### src/rtl/mem_bus_scheduler_pkg.sv
// Shared encodings for the external memory port scheduler: FIFO message
// types, serial header types and the scheduler state type.
package mem_bus_scheduler_pkg;

  localparam int MSG_TYPE_BITS = 2;

  typedef logic [MSG_TYPE_BITS-1:0] msg_t;

  localparam msg_t MSG_NONE    = 2'd0;
  localparam msg_t MSG_PF      = 2'd1;
  localparam msg_t MSG_RD      = 2'd2;
  localparam msg_t MSG_DISCARD = 2'd3;

  localparam logic [1:0] TX_PF = 2'b01;
  localparam logic [1:0] TX_RD = 2'b10;
  localparam logic [1:0] TX_WR = 2'b11;

  typedef enum logic {
    ST_IDLE = 1'b0,
    ST_SEND = 1'b1
  } state_t;

  // First nibble of every transaction on the pins.
  function automatic logic [3:0] tx_header(input logic [1:0] kind);
    return {2'b10, kind};
  endfunction

endpackage

### src/rtl/mem_bus_scheduler_if.sv
// Request/ack, serial output and response signals of the memory port
// scheduler. slave is the scheduler side, master the requester/pin side.
interface mem_bus_scheduler_if #(
  parameter int ADDR_BITS  = 16,
  parameter int FIFO_DEPTH = 4
);
  localparam int OCC_W = $clog2(FIFO_DEPTH) + 1;

  logic                 pf_req;
  logic [ADDR_BITS-1:0] pf_addr;
  logic                 pf_ack;
  logic                 pf_flush;
  logic                 rd_req;
  logic [ADDR_BITS-1:0] rd_addr;
  logic                 rd_ack;
  logic                 wr_req;
  logic [ADDR_BITS-1:0] wr_addr;
  logic [7:0]           wr_data;
  logic                 wr_ack;
  logic [3:0]           tx_out;
  logic                 tx_active;
  logic                 rx_valid;
  logic [7:0]           rx_data;
  logic                 pf_resp_valid;
  logic                 rd_resp_valid;
  logic [7:0]           resp_data;
  logic [OCC_W-1:0]     outstanding;
  logic                 proto_error;

  modport slave (
    input  pf_req, pf_addr, pf_flush, rd_req, rd_addr,
    input  wr_req, wr_addr, wr_data, rx_valid, rx_data,
    output pf_ack, rd_ack, wr_ack, tx_out, tx_active,
    output pf_resp_valid, rd_resp_valid, resp_data, outstanding, proto_error
  );

  modport master (
    output pf_req, pf_addr, pf_flush, rd_req, rd_addr,
    output wr_req, wr_addr, wr_data, rx_valid, rx_data,
    input  pf_ack, rd_ack, wr_ack, tx_out, tx_active,
    input  pf_resp_valid, rd_resp_valid, resp_data, outstanding, proto_error
  );

endinterface

### src/rtl/mem_bus_scheduler_msg_type_fifo.sv
// Small FIFO of outstanding-response message types. Besides push/pop it can
// bulk-rewrite every entry holding one value into another in a single cycle,
// which is how in-flight prefetches are invalidated on a jump.
module msg_type_fifo #(
  parameter int DEPTH = 4,
  parameter int WIDTH = 2
) (
  input  logic                       clk,
  input  logic                       rst_n,
  input  logic                       push,
  input  logic [WIDTH-1:0]           push_data,
  input  logic                       pop,
  output logic [WIDTH-1:0]           head,
  output logic [$clog2(DEPTH):0]     count,
  input  logic                       rewrite_en,
  input  logic [WIDTH-1:0]           rewrite_from,
  input  logic [WIDTH-1:0]           rewrite_to
);

  localparam int PW = $clog2(DEPTH);

  logic [WIDTH-1:0] entries [DEPTH];
  logic [PW-1:0]    wr_ptr;
  logic [PW-1:0]    rd_ptr;

  assign head = entries[rd_ptr];

  // Storage, pointers and occupancy; a push lands after the rewrite so a
  // freshly pushed entry is never altered in its own cycle.
  always_ff @(posedge clk) begin
    if (!rst_n) begin
      wr_ptr <= '0;
      rd_ptr <= '0;
      count  <= '0;
      for (int i = 0; i < DEPTH; i++) entries[i] <= '0;
    end else begin
      for (int i = 0; i < DEPTH; i++) begin
        if (rewrite_en && entries[i] == rewrite_from) entries[i] <= rewrite_to;
      end
      if (push) begin
        entries[wr_ptr] <= push_data;
        wr_ptr          <= wr_ptr + 1'b1;
      end
      if (pop) rd_ptr <= rd_ptr + 1'b1;
      case ({push, pop})
        2'b10:   count <= count + 1'b1;
        2'b01:   count <= count - 1'b1;
        default: count <= count;
      endcase
    end
  end

endmodule

### src/rtl/mem_bus_scheduler.sv
// Arbitrates prefetch, data read and data write onto the nibble-wide memory
// port, serializes the granted transaction, and steers returning bytes.
//
//   state   | meaning
//   --------+---------------------------------------------------------
//   ST_IDLE | no transaction on the pins; one request may be accepted
//   ST_SEND | shifting header/address/data nibbles out on tx_out
module mem_bus_scheduler
  import mem_bus_scheduler_pkg::*;
#(
  parameter int FIFO_DEPTH = 4,
  parameter int ADDR_BITS  = 16
) (
  input logic                clk,
  input logic                rst_n,
  mem_bus_scheduler_if.slave bus
);

  localparam int ADDR_NIBS  = ADDR_BITS / 4;
  localparam int FRAME_NIBS = ADDR_NIBS + 3;
  localparam int FRAME_BITS = 4 * FRAME_NIBS;
  localparam int CNT_W      = $clog2(FRAME_NIBS + 1);
  localparam int OCC_W      = $clog2(FIFO_DEPTH) + 1;

  state_t                 state_q, state_d;
  logic [FRAME_BITS-1:0]  frame_q;
  logic [CNT_W-1:0]       nib_cnt_q;
  logic                   wr_ack_c, rd_ack_c, pf_ack_c;
  logic [OCC_W-1:0]       fifo_count;
  msg_t                   fifo_head;
  logic                   fifo_full, fifo_empty;
  logic                   fifo_push, fifo_pop;
  msg_t                   fifo_push_data;
  logic                   proto_error_q;

  // Occupancy is the registered count, so a same-cycle pop never opens a slot.
  assign fifo_full  = (fifo_count == OCC_W'(FIFO_DEPTH));
  assign fifo_empty = (fifo_count == '0);

  // State register.
  always_ff @(posedge clk) begin
    if (!rst_n) state_q <= ST_IDLE;
    else        state_q <= state_d;
  end

  // Accept arbitration (write > read > prefetch) and next state.
  always_comb begin
    state_d  = state_q;
    wr_ack_c = 1'b0;
    rd_ack_c = 1'b0;
    pf_ack_c = 1'b0;
    case (state_q)
      ST_IDLE: begin
        if (rst_n) begin
          if (bus.wr_req) begin
            wr_ack_c = 1'b1;
            state_d  = ST_SEND;
          end else if (bus.rd_req && !fifo_full) begin
            rd_ack_c = 1'b1;
            state_d  = ST_SEND;
          end else if (bus.pf_req && !fifo_full && !bus.pf_flush) begin
            pf_ack_c = 1'b1;
            state_d  = ST_SEND;
          end
        end
      end
      ST_SEND: begin
        if (nib_cnt_q == '0) state_d = ST_IDLE;
      end
      default: state_d = ST_IDLE;
    endcase
  end

  // Frame shift register (header in the low nibble) and remaining-nibble
  // down-counter; the last nibble goes out while the counter reads zero.
  always_ff @(posedge clk) begin
    if (!rst_n) begin
      frame_q   <= '0;
      nib_cnt_q <= '0;
    end else if (wr_ack_c) begin
      frame_q   <= {bus.wr_data, bus.wr_addr, tx_header(TX_WR)};
      nib_cnt_q <= CNT_W'(FRAME_NIBS - 1);
    end else if (rd_ack_c) begin
      frame_q   <= {8'h00, bus.rd_addr, tx_header(TX_RD)};
      nib_cnt_q <= CNT_W'(ADDR_NIBS);
    end else if (pf_ack_c) begin
      frame_q   <= {8'h00, bus.pf_addr, tx_header(TX_PF)};
      nib_cnt_q <= CNT_W'(ADDR_NIBS);
    end else if (state_q == ST_SEND) begin
      frame_q <= frame_q >> 4;
      if (nib_cnt_q != '0) nib_cnt_q <= nib_cnt_q - 1'b1;
    end
  end

  assign fifo_push      = rd_ack_c || pf_ack_c;
  assign fifo_push_data = rd_ack_c ? MSG_RD : MSG_PF;
  assign fifo_pop       = bus.rx_valid && !fifo_empty;

  msg_type_fifo #(
    .DEPTH (FIFO_DEPTH),
    .WIDTH (MSG_TYPE_BITS)
  ) u_fifo (
    .clk          (clk),
    .rst_n        (rst_n),
    .push         (fifo_push),
    .push_data    (fifo_push_data),
    .pop          (fifo_pop),
    .head         (fifo_head),
    .count        (fifo_count),
    .rewrite_en   (bus.pf_flush),
    .rewrite_from (MSG_PF),
    .rewrite_to   (MSG_DISCARD)
  );

  // Sticky flag for a response byte arriving with nothing outstanding.
  always_ff @(posedge clk) begin
    if (!rst_n)                           proto_error_q <= 1'b0;
    else if (bus.rx_valid && fifo_empty)  proto_error_q <= 1'b1;
  end

  assign bus.wr_ack        = wr_ack_c;
  assign bus.rd_ack        = rd_ack_c;
  assign bus.pf_ack        = pf_ack_c;
  assign bus.tx_active     = (state_q == ST_SEND);
  assign bus.tx_out        = (state_q == ST_SEND) ? frame_q[3:0] : 4'h0;
  // A prefetch head popped in a flush cycle is already stale.
  assign bus.pf_resp_valid = fifo_pop && (fifo_head == MSG_PF) && !bus.pf_flush;
  assign bus.rd_resp_valid = fifo_pop && (fifo_head == MSG_RD);
  assign bus.resp_data     = bus.rx_data;
  assign bus.outstanding   = fifo_count;
  assign bus.proto_error   = proto_error_q;

endmodule

### src/flat_wrapper.sv
// flat-port wrapper written by rule: the top's interface ports become plain ports
module mem_bus_scheduler_flat import mem_bus_scheduler_pkg::*;
#(
  parameter int FIFO_DEPTH = 4,
  parameter int ADDR_BITS  = 16
)
  (clk, rst_n, bus_pf_req, bus_pf_addr, bus_pf_flush, bus_rd_req, bus_rd_addr, bus_wr_req, bus_wr_addr, bus_wr_data, bus_rx_valid, bus_rx_data, bus_pf_ack, bus_rd_ack, bus_wr_ack, bus_tx_out, bus_tx_active, bus_pf_resp_valid, bus_rd_resp_valid, bus_resp_data, bus_outstanding, bus_proto_error);
  mem_bus_scheduler_if #(.ADDR_BITS(ADDR_BITS), .FIFO_DEPTH(FIFO_DEPTH)) bus_i ();
  input logic clk;
  input logic rst_n;
  input wire logic [$bits(bus_i.pf_req)-1:0] bus_pf_req;
  input wire logic [$bits(bus_i.pf_addr)-1:0] bus_pf_addr;
  input wire logic [$bits(bus_i.pf_flush)-1:0] bus_pf_flush;
  input wire logic [$bits(bus_i.rd_req)-1:0] bus_rd_req;
  input wire logic [$bits(bus_i.rd_addr)-1:0] bus_rd_addr;
  input wire logic [$bits(bus_i.wr_req)-1:0] bus_wr_req;
  input wire logic [$bits(bus_i.wr_addr)-1:0] bus_wr_addr;
  input wire logic [$bits(bus_i.wr_data)-1:0] bus_wr_data;
  input wire logic [$bits(bus_i.rx_valid)-1:0] bus_rx_valid;
  input wire logic [$bits(bus_i.rx_data)-1:0] bus_rx_data;
  output wire logic [$bits(bus_i.pf_ack)-1:0] bus_pf_ack;
  output wire logic [$bits(bus_i.rd_ack)-1:0] bus_rd_ack;
  output wire logic [$bits(bus_i.wr_ack)-1:0] bus_wr_ack;
  output wire logic [$bits(bus_i.tx_out)-1:0] bus_tx_out;
  output wire logic [$bits(bus_i.tx_active)-1:0] bus_tx_active;
  output wire logic [$bits(bus_i.pf_resp_valid)-1:0] bus_pf_resp_valid;
  output wire logic [$bits(bus_i.rd_resp_valid)-1:0] bus_rd_resp_valid;
  output wire logic [$bits(bus_i.resp_data)-1:0] bus_resp_data;
  output wire logic [$bits(bus_i.outstanding)-1:0] bus_outstanding;
  output wire logic [$bits(bus_i.proto_error)-1:0] bus_proto_error;
  assign bus_i.pf_req = bus_pf_req;
  assign bus_i.pf_addr = bus_pf_addr;
  assign bus_i.pf_flush = bus_pf_flush;
  assign bus_i.rd_req = bus_rd_req;
  assign bus_i.rd_addr = bus_rd_addr;
  assign bus_i.wr_req = bus_wr_req;
  assign bus_i.wr_addr = bus_wr_addr;
  assign bus_i.wr_data = bus_wr_data;
  assign bus_i.rx_valid = bus_rx_valid;
  assign bus_i.rx_data = bus_rx_data;
  assign bus_pf_ack = bus_i.pf_ack;
  assign bus_rd_ack = bus_i.rd_ack;
  assign bus_wr_ack = bus_i.wr_ack;
  assign bus_tx_out = bus_i.tx_out;
  assign bus_tx_active = bus_i.tx_active;
  assign bus_pf_resp_valid = bus_i.pf_resp_valid;
  assign bus_rd_resp_valid = bus_i.rd_resp_valid;
  assign bus_resp_data = bus_i.resp_data;
  assign bus_outstanding = bus_i.outstanding;
  assign bus_proto_error = bus_i.proto_error;
  mem_bus_scheduler #(.FIFO_DEPTH(FIFO_DEPTH), .ADDR_BITS(ADDR_BITS)) u_core (.clk(clk), .rst_n(rst_n), .bus(bus_i));
endmodule
### config.mk
export PLATFORM = ihp-sg13g2
export DESIGN_NAME = mem_bus_scheduler_flat
export DESIGN_NICKNAME = d
export VERILOG_FILES = /design/src/rtl/mem_bus_scheduler_pkg.sv /design/src/rtl/mem_bus_scheduler_if.sv /design/src/rtl/mem_bus_scheduler_msg_type_fifo.sv /design/src/rtl/mem_bus_scheduler.sv /design/src/flat_wrapper.sv
export SDC_FILE = /design/constraint.sdc
export NUM_CORES = 1
export LEC_CHECK = 0
export ABC_AREA = 1
export BUFFER_PORTS_ARGS = -buffer_cell sg13g2_buf_1
export CORE_UTILIZATION = 45
export DETAILED_ROUTE_END_ITERATION = 10
export PLACE_DENSITY = 0.8
export SYNTH_ARGS = -nofsm -noshare
export SYNTH_HDL_FRONTEND = slang
export SYNTH_SLANG_ARGS = --single-unit
### constraint.sdc
create_clock -name clk -period 2.6 [get_ports clk]
set_input_delay 0.13 -clock clk [delete_from_list [all_inputs] [get_ports clk]]
set_output_delay 0.13 -clock clk [all_outputs]
set_load 0.05 [all_outputs]
# Word level (Yosys, flattened, before mapping)
# Memory sizes are Yosys's and may differ from the RTL's. A register that Yosys moved wholly into a read port is not among the register bits.
# Index checks and enable logic that the tools add are counted.
[word_totals]
reg_bits = 40
ram_bits = 8
input_bits = 71
output_inout_bits = 22
wordCells = 105
mem_count = 1
[classes]
n_addsub = 5
n_eq_ne = 9
muxes = 50
bitwise_logic = 6
reduce_logical = 25
[memory_table]
columns = ["memory", "words", "word_bits", "rd", "rd_clocked_by_memory_dff", "write_ports", "line_no", "rtl"]
rows = [
  ["u_core.u_fifo.entries", 4, 2, 5, 1, 5, "mem_bus_scheduler_msg_type_fifo.sv:22", "logic [WIDTH-1:0] entries [DEPTH];"],
]
[ops]
columns = ["operator", "count"]
rows = [
  ["$mux 28", 4],
  ["$mux 1", 31],
  ["$mux 3", 5],
  ["$mux 2", 7],
  ["$eq 2x1->1 const B", 6],
  ["$logic_and 1x1->1", 12],
  ["$reduce_bool 4->1", 2],
  ["$logic_not 3->1", 2],
  ["$pmux 3 s2", 1],
  ["$sub 3x1->3 const B", 2],
  ["$add 2x1->2 const B", 2],
  ["$eq 2x2->1 const B", 2],
  ["$mux 4", 1],
  ["$or 1x1->1", 4],
  ["$reduce_and 2->1", 2],
  ["$reduce_or 4->1", 1],
  ["$add 3x1->3 const B", 1],
  ["$eq 3x3->1 const B", 1],
  ["$logic_not 1->1", 3],
  ["$reduce_bool 3->1", 1],
  ["$not 1->1", 2],
  ["$pmux 1 s2", 1],
  ["$reduce_bool 2->1", 1],
  ["$logic_or 1x1->1", 1],
]

# Logic depth before layout (Yosys ltp)
# Gate-level depths: netlist of the first run.
[logic_depth]
word_depth = 13
depth_mapped = 13

# Hierarchy
# Synthesis of the first run repeated with hierarchy kept, for this count alone.
[hier_totals]
cells_unflattened = 468
hier_area_um2 = 5983.1
[by_module_without_submodules]
columns = ["module", "instances", "cells_per_inst", "area_per_inst_um2", "seq_area_each_um2"]
rows = [
  ["mem_bus_scheduler", 1, 323, 4047.2, 1616.6],
  ["msg_type_fifo", 1, 145, 1935.9, 832.8],
]

# Worst setup path before layout of the first run
# No wires, ideal clock.
[synth_timing]
path_kind = "register to register"
from = "register u_core.state_q, in the netlist u_core.bus.tx_active"
to = "register u_core.frame_q[20]"
arrival_time_ns = 1.266
required_time_ns = 2.474
slack_ns = 1.208
stages_incl_launch_ff = 10
n_path_buf = 4
path_cell_list = "dfrbpq_1 buf_8 inv_8 nand2_2 nor2b_1 buf_2 buf_2 buf_1 a22oi_1 a21oi_1"
[synth_rtl]
columns = ["item", "line_no", "rtl"]
rows = [
  ["start, declared", "mem_bus_scheduler.sv:25", "state_t state_q, state_d;"],
  ["start signal, assigned", "mem_bus_scheduler.sv:43", "else state_q <= state_d;"],
  ["$mux 1 (*)", "mem_bus_scheduler.sv:52", "case (state_q)"],
  ["via bus_wr_ack", "flat_wrapper.sv:23", "output wire logic [$bits(bus_i.wr_ack)-1:0] bus_wr_ack;"],
  ["$reduce_bool 4->1 (no source line) / $mux 28 (equally long branches)", "-", ""],
  ["end signal, assigned", "mem_bus_scheduler.sv:81", "frame_q <= {bus.wr_data, bus.wr_addr, tx_header(TX_WR)};"],
  ["end signal, assigned", "mem_bus_scheduler.sv:84", "frame_q <= {8'h00, bus.rd_addr, tx_header(TX_RD)};"],
  ["end signal, assigned", "mem_bus_scheduler.sv:87", "frame_q <= {8'h00, bus.pf_addr, tx_header(TX_PF)};"],
  ["end, declared", "mem_bus_scheduler.sv:26", "logic [FRAME_BITS-1:0] frame_q;"],
]
# Mark *: on every way through the listed nets, which the timed path passes. The rest lies on a longest branch.
# A chain may end at the register's enable or synchronous reset.

# Final worst setup path of the first run
[layout_timing]
from = "register u_core.state_q, in the netlist u_core.bus.tx_active"
to = "output port bus_rd_ack"
[layout_via]
elab_chain_len = 1
[layout_rtl]
columns = ["item", "line_no", "rtl"]
rows = [
  ["$mux 1", "mem_bus_scheduler.sv:52", ""],
  ["end, declared", "flat_wrapper.sv:22", "output wire logic [$bits(bus_i.rd_ack)-1:0] bus_rd_ack;"],
]
# No other way between the ends.

==> flow_summary.toml, run 1 <==
[timing]
fanout_violations = 0
min_period_over_period_pct = 68.33
final_hold_vios = 0
timing.final.setup_violations = 0
finalClockSkew_ns = 0.006568
worst_slew_pin_slew_ns = 0.2335
final-max-slew-violation-count = 0
grt_setup_unrepaired = "false"
maxClockFrequency_mhz = 562.9
fin_setup_tns_ns = 0
final.min_clock_period_ns = 1.777
slew_headroom_pct = 90.69

[clock_tree]
root_buffer = "sg13g2_buf_4"
cts_setup_buffers = 0
cts-buffers-inserted = 9
tritoncts = "built"
cts.sinks = 50
clk_transition_reported_paths_ns = 0.05
cts_htree_levels = 3
cts_max_path_buffers = 2
clk-insertion-delay-late_ns = 0.24
post_cts_resized = 0
quantity_of_hold_fixing_buffers_added_after_cts = 0

[layout]
number_of_antenna_cells_inserted = 0
layoutNonFillerInstCount = 508
stdcell_area_um2 = 6105
area_growth_pct = 19.12
post_route_cells_drive_above_1_share_pct = 3.740
finalNetCount = 575

[worst_setup_path]
cpMostUsedCell = "sg13g2_buf_1"
timing.critical_path.from_type = "flop"
crit_slowest_cell = "sg13g2_dfrbpq_1"
reg2regPathDepth = 11
crit_type = "reg -> out"
worstReg2RegStart = "u_core.bus.tx_active$_SDFF_PN0_"
critical_path.max_stage_delay_ns = 0.26
timing.critical_path.to_type = "output pin"
cp_cell_sequence = "inv_8 > nand2_2 > nor2_1 > nand3_1 > buf_1 > inv_1 > buf_1 > buf_1"
timing.critical_path.fanout_max = 8
critPathRequiredTime_ns = 2.47
crit_arrival_ns = 1.65
worstReg2RegEnd = "u_core.frame_q[5]$_SDFFE_PN0P_"
r2r_setup_slack_ns = 1.06

[global_routing]
globalRouteOverflowTotal = 0
first_global_vias = 2745
global_route_wire_length_before_repair_um = 16780
number_of_antenna_violations_at_the_first_check_in_global_routing = 0
grt_max_degree = 9
groute.usage.overall_pct = 7.476

[hold_path]
hold_path_start = "bus_wr_data[5]"
timing.hold.worst_path_depth = 3
holdPathEnd = "u_core.frame_q[25]$_SDFFE_PN0P_"
hold_path_class = "in -> reg"

[synth]
synth_sequential_area_ratio_pct = 47.79
synthesis.area_per_instance_um2 = 13.82
synth_cells = 371
synth.cell_area_um2 = 5126
synth_seq_cells = 50
post_synth_num_cell_types = 26
synth_warnings = 1

[power_and_ir_drop]
report.power.total_mw = 1.891
power-per-cell-area_nw_per_um2 = 309.8
static-leakage-power_nw = 311.3
max-vdd-ir-drop_mv = 5.422

[route]
detail_route.first_pass.iterations = 4
ant_nets = 0
num_vias = 2732
wire_length_on_metal3_um = 4515
metal4_length_um = 410
detail_route.iter0.violations = 170
vias_per_cell = 5.378
post_route_drc_violation_count = 0
wl_um = 10650
detail_route.wl_per_cell_um = 20.96
routedLengthmetal2_um = 5716

[floorplanning]
initial_util_pct = 47.34
die_x_um = 141.7
core-area_um2 = 10830
floorplan.tapcells = 0
rows = 27
io_pins = 93
die-height_um = 141.7
fp.dieArea_um2 = 20090

[placement]
post-dp-hpwl_um = 8863
finalWeightedCongestion = 0.5301
place.port_buffers = 76
placed_cells = 493
placed_area_um2 = 5942

[run_status]
run_status = "finished clean"

[job]
number_of_maximum_capacitance_constraint_violations = 0
logic make-up after synthesis:
kind of cell              Yosys count  share of synthesized area (%)
buffers and inverters              68                          9.842
xor gates and xnor gates            1                         0.2832
DFF                                50                          47.79
AOI/OAI and AO/OA                  94                          17.47
other                               1                         0.1416
and+or+nand+nor                   157                          24.46
sequential cells by signal, summed over array words and instances, names as in the netlist, named ones only:
name                    flops
u_core.bus.proto_error      1
u_core.nib_cnt_q            3
u_core.bus.tx_active        1
u_core.u_fifo.rd_ptr        2
u_core.u_fifo.count         3
u_core.u_fifo.entries       8
u_core.u_fifo.wr_ptr        2
u_core.frame_q             28
synthesized netlist by cell type:
cell type / n / area [um2]
sg13g2_nand2_1: 86 / 624.2
sg13g2_a21oi_1: 55 / 499.0
sg13g2_dfrbpq_1: 50 / 2449
sg13g2_inv_1: 41 / 223.2
sg13g2_nor2_1: 21 / 152.4
sg13g2_a22oi_1: 20 / 217.0
sg13g2_o21ai_1: 17 / 154.2
sg13g2_buf_1: 15 / 108.9
sg13g2_nand3_1: 15 / 136.1
sg13g2_nor3_1: 11 / 99.79
sg13g2_nor2b_1: 10 / 90.72
sg13g2_buf_2: 4 / 36.29
sg13g2_nand2_2: 4 / 43.55
sg13g2_nand2b_1: 4 / 36.29
sg13g2_buf_8: 3 / 70.76
sg13g2_a21o_1: 2 / 25.40
sg13g2_buf_4: 2 / 29.03
sg13g2_nand3b_1: 2 / 25.40
sg13g2_nor2_2: 2 / 21.77
sg13g2_and3_1: 1 / 12.70
sg13g2_inv_2: 1 / 7.258
sg13g2_inv_4: 1 / 10.89
sg13g2_inv_8: 1 / 18.14
sg13g2_nand4_1: 1 / 10.89
sg13g2_tiehi: 1 / 7.258
sg13g2_xnor2_1: 1 / 14.52
metal layers:
layer | global-route usage (%) | vias up | part of all wire [%]
Metal5 | 0 | - | 0.075
Metal4 | 0.04630 | 2 | 3.8
Metal3 | 11.47 | 84 | 42
Metal2 | 19.28 | 1179 | 54
Metal1 | - | 1467 | -
worst max path at each step:
stage                                         start                               to  slack [ns]  cells after the start
floorplan           u_core.bus.tx_active$_SDFF_PN0_  u_core.frame_q[20]$_SDFFE_PN0P_        1.21                      9
global placement    u_core.bus.tx_active$_SDFF_PN0_                       bus_rd_ack        1.16                      8
detailed placement  u_core.bus.tx_active$_SDFF_PN0_   u_core.frame_q[5]$_SDFFE_PN0P_        1.07                     11
CTS                 u_core.bus.tx_active$_SDFF_PN0_                       bus_rd_ack        0.79                      8
global route        u_core.bus.tx_active$_SDFF_PN0_                       bus_rd_ack        0.65                      8
finish              u_core.bus.tx_active$_SDFF_PN0_                       bus_rd_ack        0.82                      8
where the power goes:
part	total (mW)	internal, mW	switching, mW
registers	1.21	1.16	0.0484
clock network	0.304	0.134	0.169
logic	0.375	0.122	0.253
total	1.89	1.42	0.470
cell usage in the layout, fill, tap and decap left out, types with 9 or more instances in the layout:
cell,n
sg13g2_nand2_1,86
sg13g2_nor2b_1,10
sg13g2_a21oi_1,55
sg13g2_nor2_1,21
sg13g2_buf_1,96
sg13g2_a22oi_1,20
sg13g2_inv_1,47
sg13g2_buf_4,9
sg13g2_nand3_1,15
sg13g2_nor3_1,11
sg13g2_o21ai_1,17
sg13g2_dfrbpq_1,50
sg13g2_tiehi,50
through the flow:
step                      hold slack, ns  utilization (%)  setup slack (ns)
after detailed placement          0.2602            54.89             1.067
final                            0.06286            56.39            0.8234
after CTS                        0.05175            56.39            0.7944
after global placement            0.2602            54.89             1.161
after global routing             0.05017            56.39            0.6508
after floorplan                   0.2445                -             1.208
area by class of cell:
| class | count | area (um2) |
|---|---|---|
| fillers | 650 | 4721 |
| flip-flops and latches | 50 | 2449 |
| multi-input cells | 252 | 2165 |
| repair buffers | 97 | 705.8 |
| tie cells | 50 | 362.9 |
| inverters | 44 | 259.5 |
| clock buffers | 9 | 130.6 |
| clock inverters | 6 | 32.66 |
worst max-delay path: cells and delay by family, from the launching register on:
family	cells	cell delay, ns
buf+inv	5	0.85
simple gates	3	0.31
flops	1	0.26
Power figures use the tool's default switching activity.
==> run 2: changes to the inputs <==
PLACE_DENSITY = 0.83   (was 0.8)
clock period = 1.45 ns   (was 2.6 ns; I/O delays follow)
==> run 2 against run 1 <==
  * Flip-flop and latch count unchanged
  * Setup slack worse by 0.71 ns
  * Sequential power up 79%
  * Die area unchanged
  * Routed wire length up 1.8%
  * Non-clock buffer count is 12 higher
==> flow_summary.toml, run 2 (synthesized netlist as in run 1, its figures left out) <==
[run_status]
run_status = "finished clean"

[power_and_ir_drop]
pwr-share-clk_pct = 16.4
power-per-cell-area_nw_per_um2 = 548.6
report.power.total_mw = 3.433
p_int_mw = 2.561
netSwitchingFraction_pct = 25.38
p_switching_uw = 871.5
static-leakage-power_nw = 306.6
max-vdd-ir-drop_mv = 16.15
combPwrFrac_pct = 20.4
seqPwrFrac_pct = 63.2

[timing]
final-max-slew-violation-count = 0
fanout_violations = 0
timing.final.setup_violations = 0
final_hold_vios = 0
slew_headroom_pct = 91.04
final.min_clock_period_ns = 1.332
min_period_over_period_pct = 91.89
maxClockFrequency_mhz = 750.5
worst_slew_pin_slew_ns = 0.2246
final.hold.worst_slack_ns = 0.02293
finalClockSkew_ns = 0.009011
fin_setup_tns_ns = 0
postLayoutSetupSlackWorst_ns = 0.1176

[clock_tree]
root_buffer = "sg13g2_buf_4"
cts-buffers-inserted = 9
tritoncts = "built"
clk_transition_reported_paths_ns = 0.05
cts_max_path_buffers = 2
cts_htree_levels = 3
clk-insertion-delay-late_ns = 0.24
cts.sinks = 50

[route]
metal4_length_um = 245
vias_per_cell = 5.319
num_vias = 2766
detail_route.first_pass.iterations = 4
post_route_drc_violation_count = 0
ant_nets = 0
routedLengthmetal2_um = 5975
detail_route.wl_per_cell_um = 20.84
detail_route.iter0.violations = 206
wl_um = 10840
wire_length_on_metal3_um = 4618

[layout]
post_route_cells_drive_above_1_share_pct = 4.231
largestRegisters = "u_core.frame_q: 28 flops, u_core.u_fifo.entries: 8 flops"
mostFrequentLayoutCells = "sg13g2_buf_1 (103), sg13g2_nand2_1 (86), sg13g2_a21oi_1 (54), sg13g2_dfrbpq_1 (50), sg13g2_tiehi (50)"
number_of_antenna_cells_inserted = 0
largest_register_ffs = 28
utilization_pct = 57.80
num-fill-cells = 621
top_register = "u_core.frame_q"
finalNetCount = 587
layout.cells.most_common = "sg13g2_buf_1"
area_growth_pct = 22.09

[global_routing]
grt_max_degree = 9
first_global_vias = 2857
number_of_antenna_violations_at_the_first_check_in_global_routing = 0
groute.usage.overall_pct = 7.709
globalRouteOverflowTotal = 0
global_route_wire_length_before_repair_um = 17400

[hold_path]
hold_path_class = "in -> reg"

[worst_setup_path]
timing.critical_path.fanout_max = 8
cpMostUsedCell = "sg13g2_nand2_2"
critical_path.max_stage_delay_ns = 0.23
critPathRequiredTime_ns = 1.38
timing.critical_path.from_type = "flop"
crit_arrival_ns = 1.26
cp_cell_sequence = "inv_8 > nand2_2 > nor3_1 > nand2_2 > inv_2 > buf_1 > buf_8"
timing.critical_path.to_type = "output pin"
crit_type = "reg -> out"
crit_slowest_cell = "sg13g2_dfrbpq_1"

[floorplanning]
core-area_um2 = 10830
floorplan.tapcells = 0
die-height_um = 141.7
fp.dieArea_um2 = 20090
die_x_um = 141.7
rows = 27
io_pins = 93
initial_util_pct = 47.34

[placement]
place.port_buffers = 76
finalWeightedCongestion = 0.5313
post-dp-hpwl_um = 8991
place_ws_ns = 0.1478

[job]
number_of_maximum_capacitance_constraint_violations = 0
run 2: changes by cell type in the layout (fill, tap and decap cells not counted):
cell,before,now
sg13g2_buf_1,96,103
sg13g2_dlygate4sd3_1,0,3
sg13g2_buf_8,0,2
sg13g2_a21oi_1,55,54
sg13g2_a21oi_2,0,1
run 2: power by group through the flow:
stage	clock, mW	combinational (mW)	sequential [mW]
3_3_place_gp	0	0.668	2.19
6_report	0.562	0.701	2.17
4_1_cts	0.575	0.687	2.17
3_5_place_dp	0	0.682	2.20
2_1_floorplan	0	0.481	2.24
5_1_grt	0.630	0.787	2.19
run 2: worst max-delay path, delay by kind of cell (launching register included):
kind / cells / cell delay (ns)
buffers and inverters: 4 / 0.44
and+or+nand+nor: 3 / 0.35
DFF: 1 / 0.23
run 2: worst paths after layout:
check                                                            from                               endpoint  slack (ns)  depth (start not counted)
worst min-delay path                                   bus_wr_data[4]        u_core.frame_q[24]$_SDFFE_PN0P_        0.02                          3
worst min register to register  u_core.u_fifo.entries[0][0]$_DFFE_PP_  u_core.u_fifo.entries[0][0]$_DFFE_PP_        0.29                          2
worst max-delay path                  u_core.bus.tx_active$_SDFF_PN0_                             bus_pf_ack        0.12                          7
worst max register to register    u_core.u_fifo.count[0]$_SDFFE_PN0P_        u_core.frame_q[23]$_SDFFE_PN0P_        0.12                         10
run 2: timing repair:
action                                  4_1_cts  5_1_grt
gates resized for setup                       0        1
setup buffers                                 0        2
endpoints found under the hold margin         1        2
hold buffers                                  1        2
endpoints found under the setup margin        0        6
run 2: stage by stage:
step	instances	cell area (um2)
2_1_floorplan	420	5481
3_3_place_gp	500	6026
3_5_place_dp	500	6026
4_1_cts	516	6205
5_1_grt	520	6258
6_report	520	6258
run 2: cell type report:
type                    instances  area, um2  share of cell area [%]
flip-flops and latches         50       2449                   39.14
inverters                      44      259.5                   4.146
multi-input cells             252       2170                   34.68
clock buffers                   9      130.6                   2.088
clock inverters                 6      32.66                  0.5219
tie cells                      50      362.9                   5.799
repair buffers                109      852.8                   13.63
run 2: per-layer routing:
layer	vias up	GRT usage (%)	share of wire, %
Metal4	0	0.1620	2.3
Metal5	-	0	0
Metal3	58	11.90	43
Metal1	1494	-	-
Metal2	1214	19.68	55
==> run 3: changes to the inputs <==
CORE_ASPECT_RATIO = 1.5   (was unset)
==> run 3 against run 2 <==
  * Power down 0.23%
  * Setup slack worse by 0.0024 ns
  * Hold slack better by 0.0052 ns
  * Fmax down 0.18%
  * Flip-flop and latch count unchanged
  * Global-route usage up 0.065 points
  * Routed wire length up 2.3%
  * Critical path depth up 3
  * Design area down 0.75%
  * Non-clock buffer count down 7
  * Count of clock-buffer cells in the layout unchanged
  * Largest cell class unchanged
  * Largest power group unchanged
==> flow_summary.toml, run 3 (synthesized netlist as in run 1, its figures left out) <==
[placement]
place.port_buffers = 76
placed_cells = 496
finalWeightedCongestion = 0.5321
post-dp-hpwl_um = 9164

[power_and_ir_drop]
report.power.total_mw = 3.425
max-vdd-ir-drop_mv = 7.079
pwr-share-clk_pct = 15.9
combPwrFrac_pct = 20.6
p_int_mw = 2.563
netSwitchingFraction_pct = 25.15
power-per-cell-area_nw_per_um2 = 551.5
seqPwrFrac_pct = 63.5
p_switching_uw = 861.7
static-leakage-power_nw = 329.9

[clock_tree]
clk_transition_reported_paths_ns = 0.05
cts.sinks = 50
clk-insertion-delay-late_ns = 0.23
root_buffer = "sg13g2_buf_4"
tritoncts = "built"
cts-buffers-inserted = 9
cts_max_path_buffers = 2
cts_htree_levels = 3

[global_routing]
groute.usage.overall_pct = 7.774
global_route_wire_length_before_repair_um = 17680
globalRouteOverflowTotal = 0
number_of_antenna_violations_at_the_first_check_in_global_routing = 0
grt_max_degree = 9
first_global_vias = 2791

[job]
number_of_maximum_capacitance_constraint_violations = 0

[layout]
layout.cells.most_common = "sg13g2_buf_1"
finalNetCount = 580
layoutNonFillerInstCount = 513
number_of_antenna_cells_inserted = 0
area_growth_pct = 21.17
largestRegisters = "u_core.frame_q: 28 flops, u_core.u_fifo.entries: 8 flops"
mostFrequentLayoutCells = "sg13g2_buf_1 (93), sg13g2_nand2_1 (86), sg13g2_a21oi_1 (54), sg13g2_dfrbpq_1 (50), sg13g2_tiehi (50)"
post_route_cells_drive_above_1_share_pct = 5.458
utilization_pct = 55.62
largest_register_ffs = 28
top_register = "u_core.frame_q"
num-fill-cells = 661

[floorplanning]
die_x_um = 122.1
floorplan.tapcells = 0
io_pins = 93
fp.dieArea_um2 = 20240
initial_util_pct = 45.91
die-height_um = 165.7
rows = 34
core-area_um2 = 11170

[route]
vias_per_cell = 5.366
ant_nets = 0
detail_route.iter0.violations = 181
detail_route.wl_per_cell_um = 21.62
detail_route.first_pass.iterations = 4
post_route_drc_violation_count = 0
num_vias = 2753
wl_um = 11090

[timing]
slew_headroom_pct = 90.88
final-max-slew-violation-count = 0
worst_slew_pin_slew_ns = 0.2286
finalClockSkew_ns = 0.004834
grt_setup_unrepaired = "true"
final.min_clock_period_ns = 1.335
final_hold_vios = 0
fanout_violations = 0
maxClockFrequency_mhz = 749.2
min_period_over_period_pct = 92.05
timing.final.setup_violations = 0

[worst_setup_path]
crit_type = "reg -> reg"
crit_arrival_ns = 1.44
worstReg2RegStart = "u_core.u_fifo.count[0]$_SDFFE_PN0P_"
setup.worst_path.start = "u_core.u_fifo.count[0]$_SDFFE_PN0P_"
critPathRequiredTime_ns = 1.55
timing.critical_path.to_type = "flop"
reg2regPathDepth = 10
crit_path_end = "u_core.frame_q[25]$_SDFFE_PN0P_"
r2r_setup_slack_ns = 0.12
timing.critical_path.from_type = "flop"
worstReg2RegEnd = "u_core.frame_q[25]$_SDFFE_PN0P_"
timing.critical_path.fanout_max = 8

[hold_path]
hold_path_class = "in -> reg"

[run_status]
run_status = "finished clean"
==> run 3: changes by cell type in the layout (fill, tap and decap cells not counted) <==
cell,before,now
sg13g2_buf_1,103,93
sg13g2_buf_2,1,5
sg13g2_dlygate4sd3_1,3,0
sg13g2_buf_4,9,10
sg13g2_buf_8,2,3
==> run 3: worst min path at each step <==
stage,startpoint,end,slack [ns],cells after the start
after floorplan,bus_wr_data[4],u_core.frame_q[24]$_SDFFE_PN0P_,0.19,2
after global placement,bus_rx_data[2],bus_resp_data[2],0.15,0
after detailed placement,bus_rx_data[2],bus_resp_data[2],0.15,0
after CTS,bus_wr_data[7],u_core.frame_q[27]$_SDFFE_PN0P_,0.01,3
after global routing,bus_wr_data[5],u_core.frame_q[25]$_SDFFE_PN0P_,0.02,3
final,bus_wr_data[7],u_core.frame_q[27]$_SDFFE_PN0P_,0.03,3
==> run 3: power groups by stage <==
stage | sequential, mW | combinational [mW] | clock, mW
floorplan | 2.24 | 0.481 | 0
finish | 2.17 | 0.705 | 0.546
CTS | 2.17 | 0.692 | 0.569
global placement | 2.19 | 0.668 | 0
detailed placement | 2.20 | 0.686 | 0
global route | 2.19 | 0.791 | 0.614
==> run 3: metrics by stage <==
stage	setup TNS, ns	area (um2)	hold WS (ns)	setup slack, ns
2_1_floorplan	0	5481	0.1870	0.05806
3_3_place_gp	0	6020	0.1452	0.1770
3_5_place_dp	0	6020	0.1452	0.09309
4_1_cts	0	6183	0.01372	0.05194
5_1_grt	-0.03805	6211	0.01816	-0.01514
6_report	0	6211	0.02809	0.1152
==> run 3: worst max-delay path, stage by stage (launching register included) <==
cell and delay, ns:
sg13g2_dfrbpq_1 0.21, sg13g2_nor2_2 0.14, sg13g2_a21oi_1 0.13, sg13g2_nand2_2 0.12, sg13g2_inv_2 0.08, sg13g2_nor2_2 0.11
sg13g2_nand2_2 0.09, sg13g2_inv_4 0.05, sg13g2_buf_2 0.12, sg13g2_nand2_1 0.07, sg13g2_a21oi_1 0.08
==> run 3: what timing repair did <==
item,CTS,global route
gates resized for setup,0,5
endpoints found under the setup margin,0,27
hold buffers,0,0
setup buffers,0,2
==> run 3: area by class of cell <==
| class | count | area [um2] | share of cell area, % |
|---|---|---|---|
| flip-flops and latches | 50 | 2449 | 39.44 |
| multi-input cells | 252 | 2170 | 34.94 |
| repair buffers | 102 | 805.6 | 12.97 |
| tie cells | 50 | 362.9 | 5.843 |
| inverters | 44 | 259.5 | 4.178 |
| clock buffers | 9 | 130.6 | 2.103 |
| clock inverters | 6 | 32.66 | 0.5259 |
==> run 3: routing by layer <==
layer / vias up / share of wire [%] / wire [um] / track usage (%)
Metal5: - / 0.30 / 33 / 0
Metal4: 3 / 5.1 / 567 / 0.1754
Metal3: 72 / 40 / 4487 / 11.19
Metal2: 1199 / 54 / 6003 / 20.50
Metal1: 1479 / - / - / -
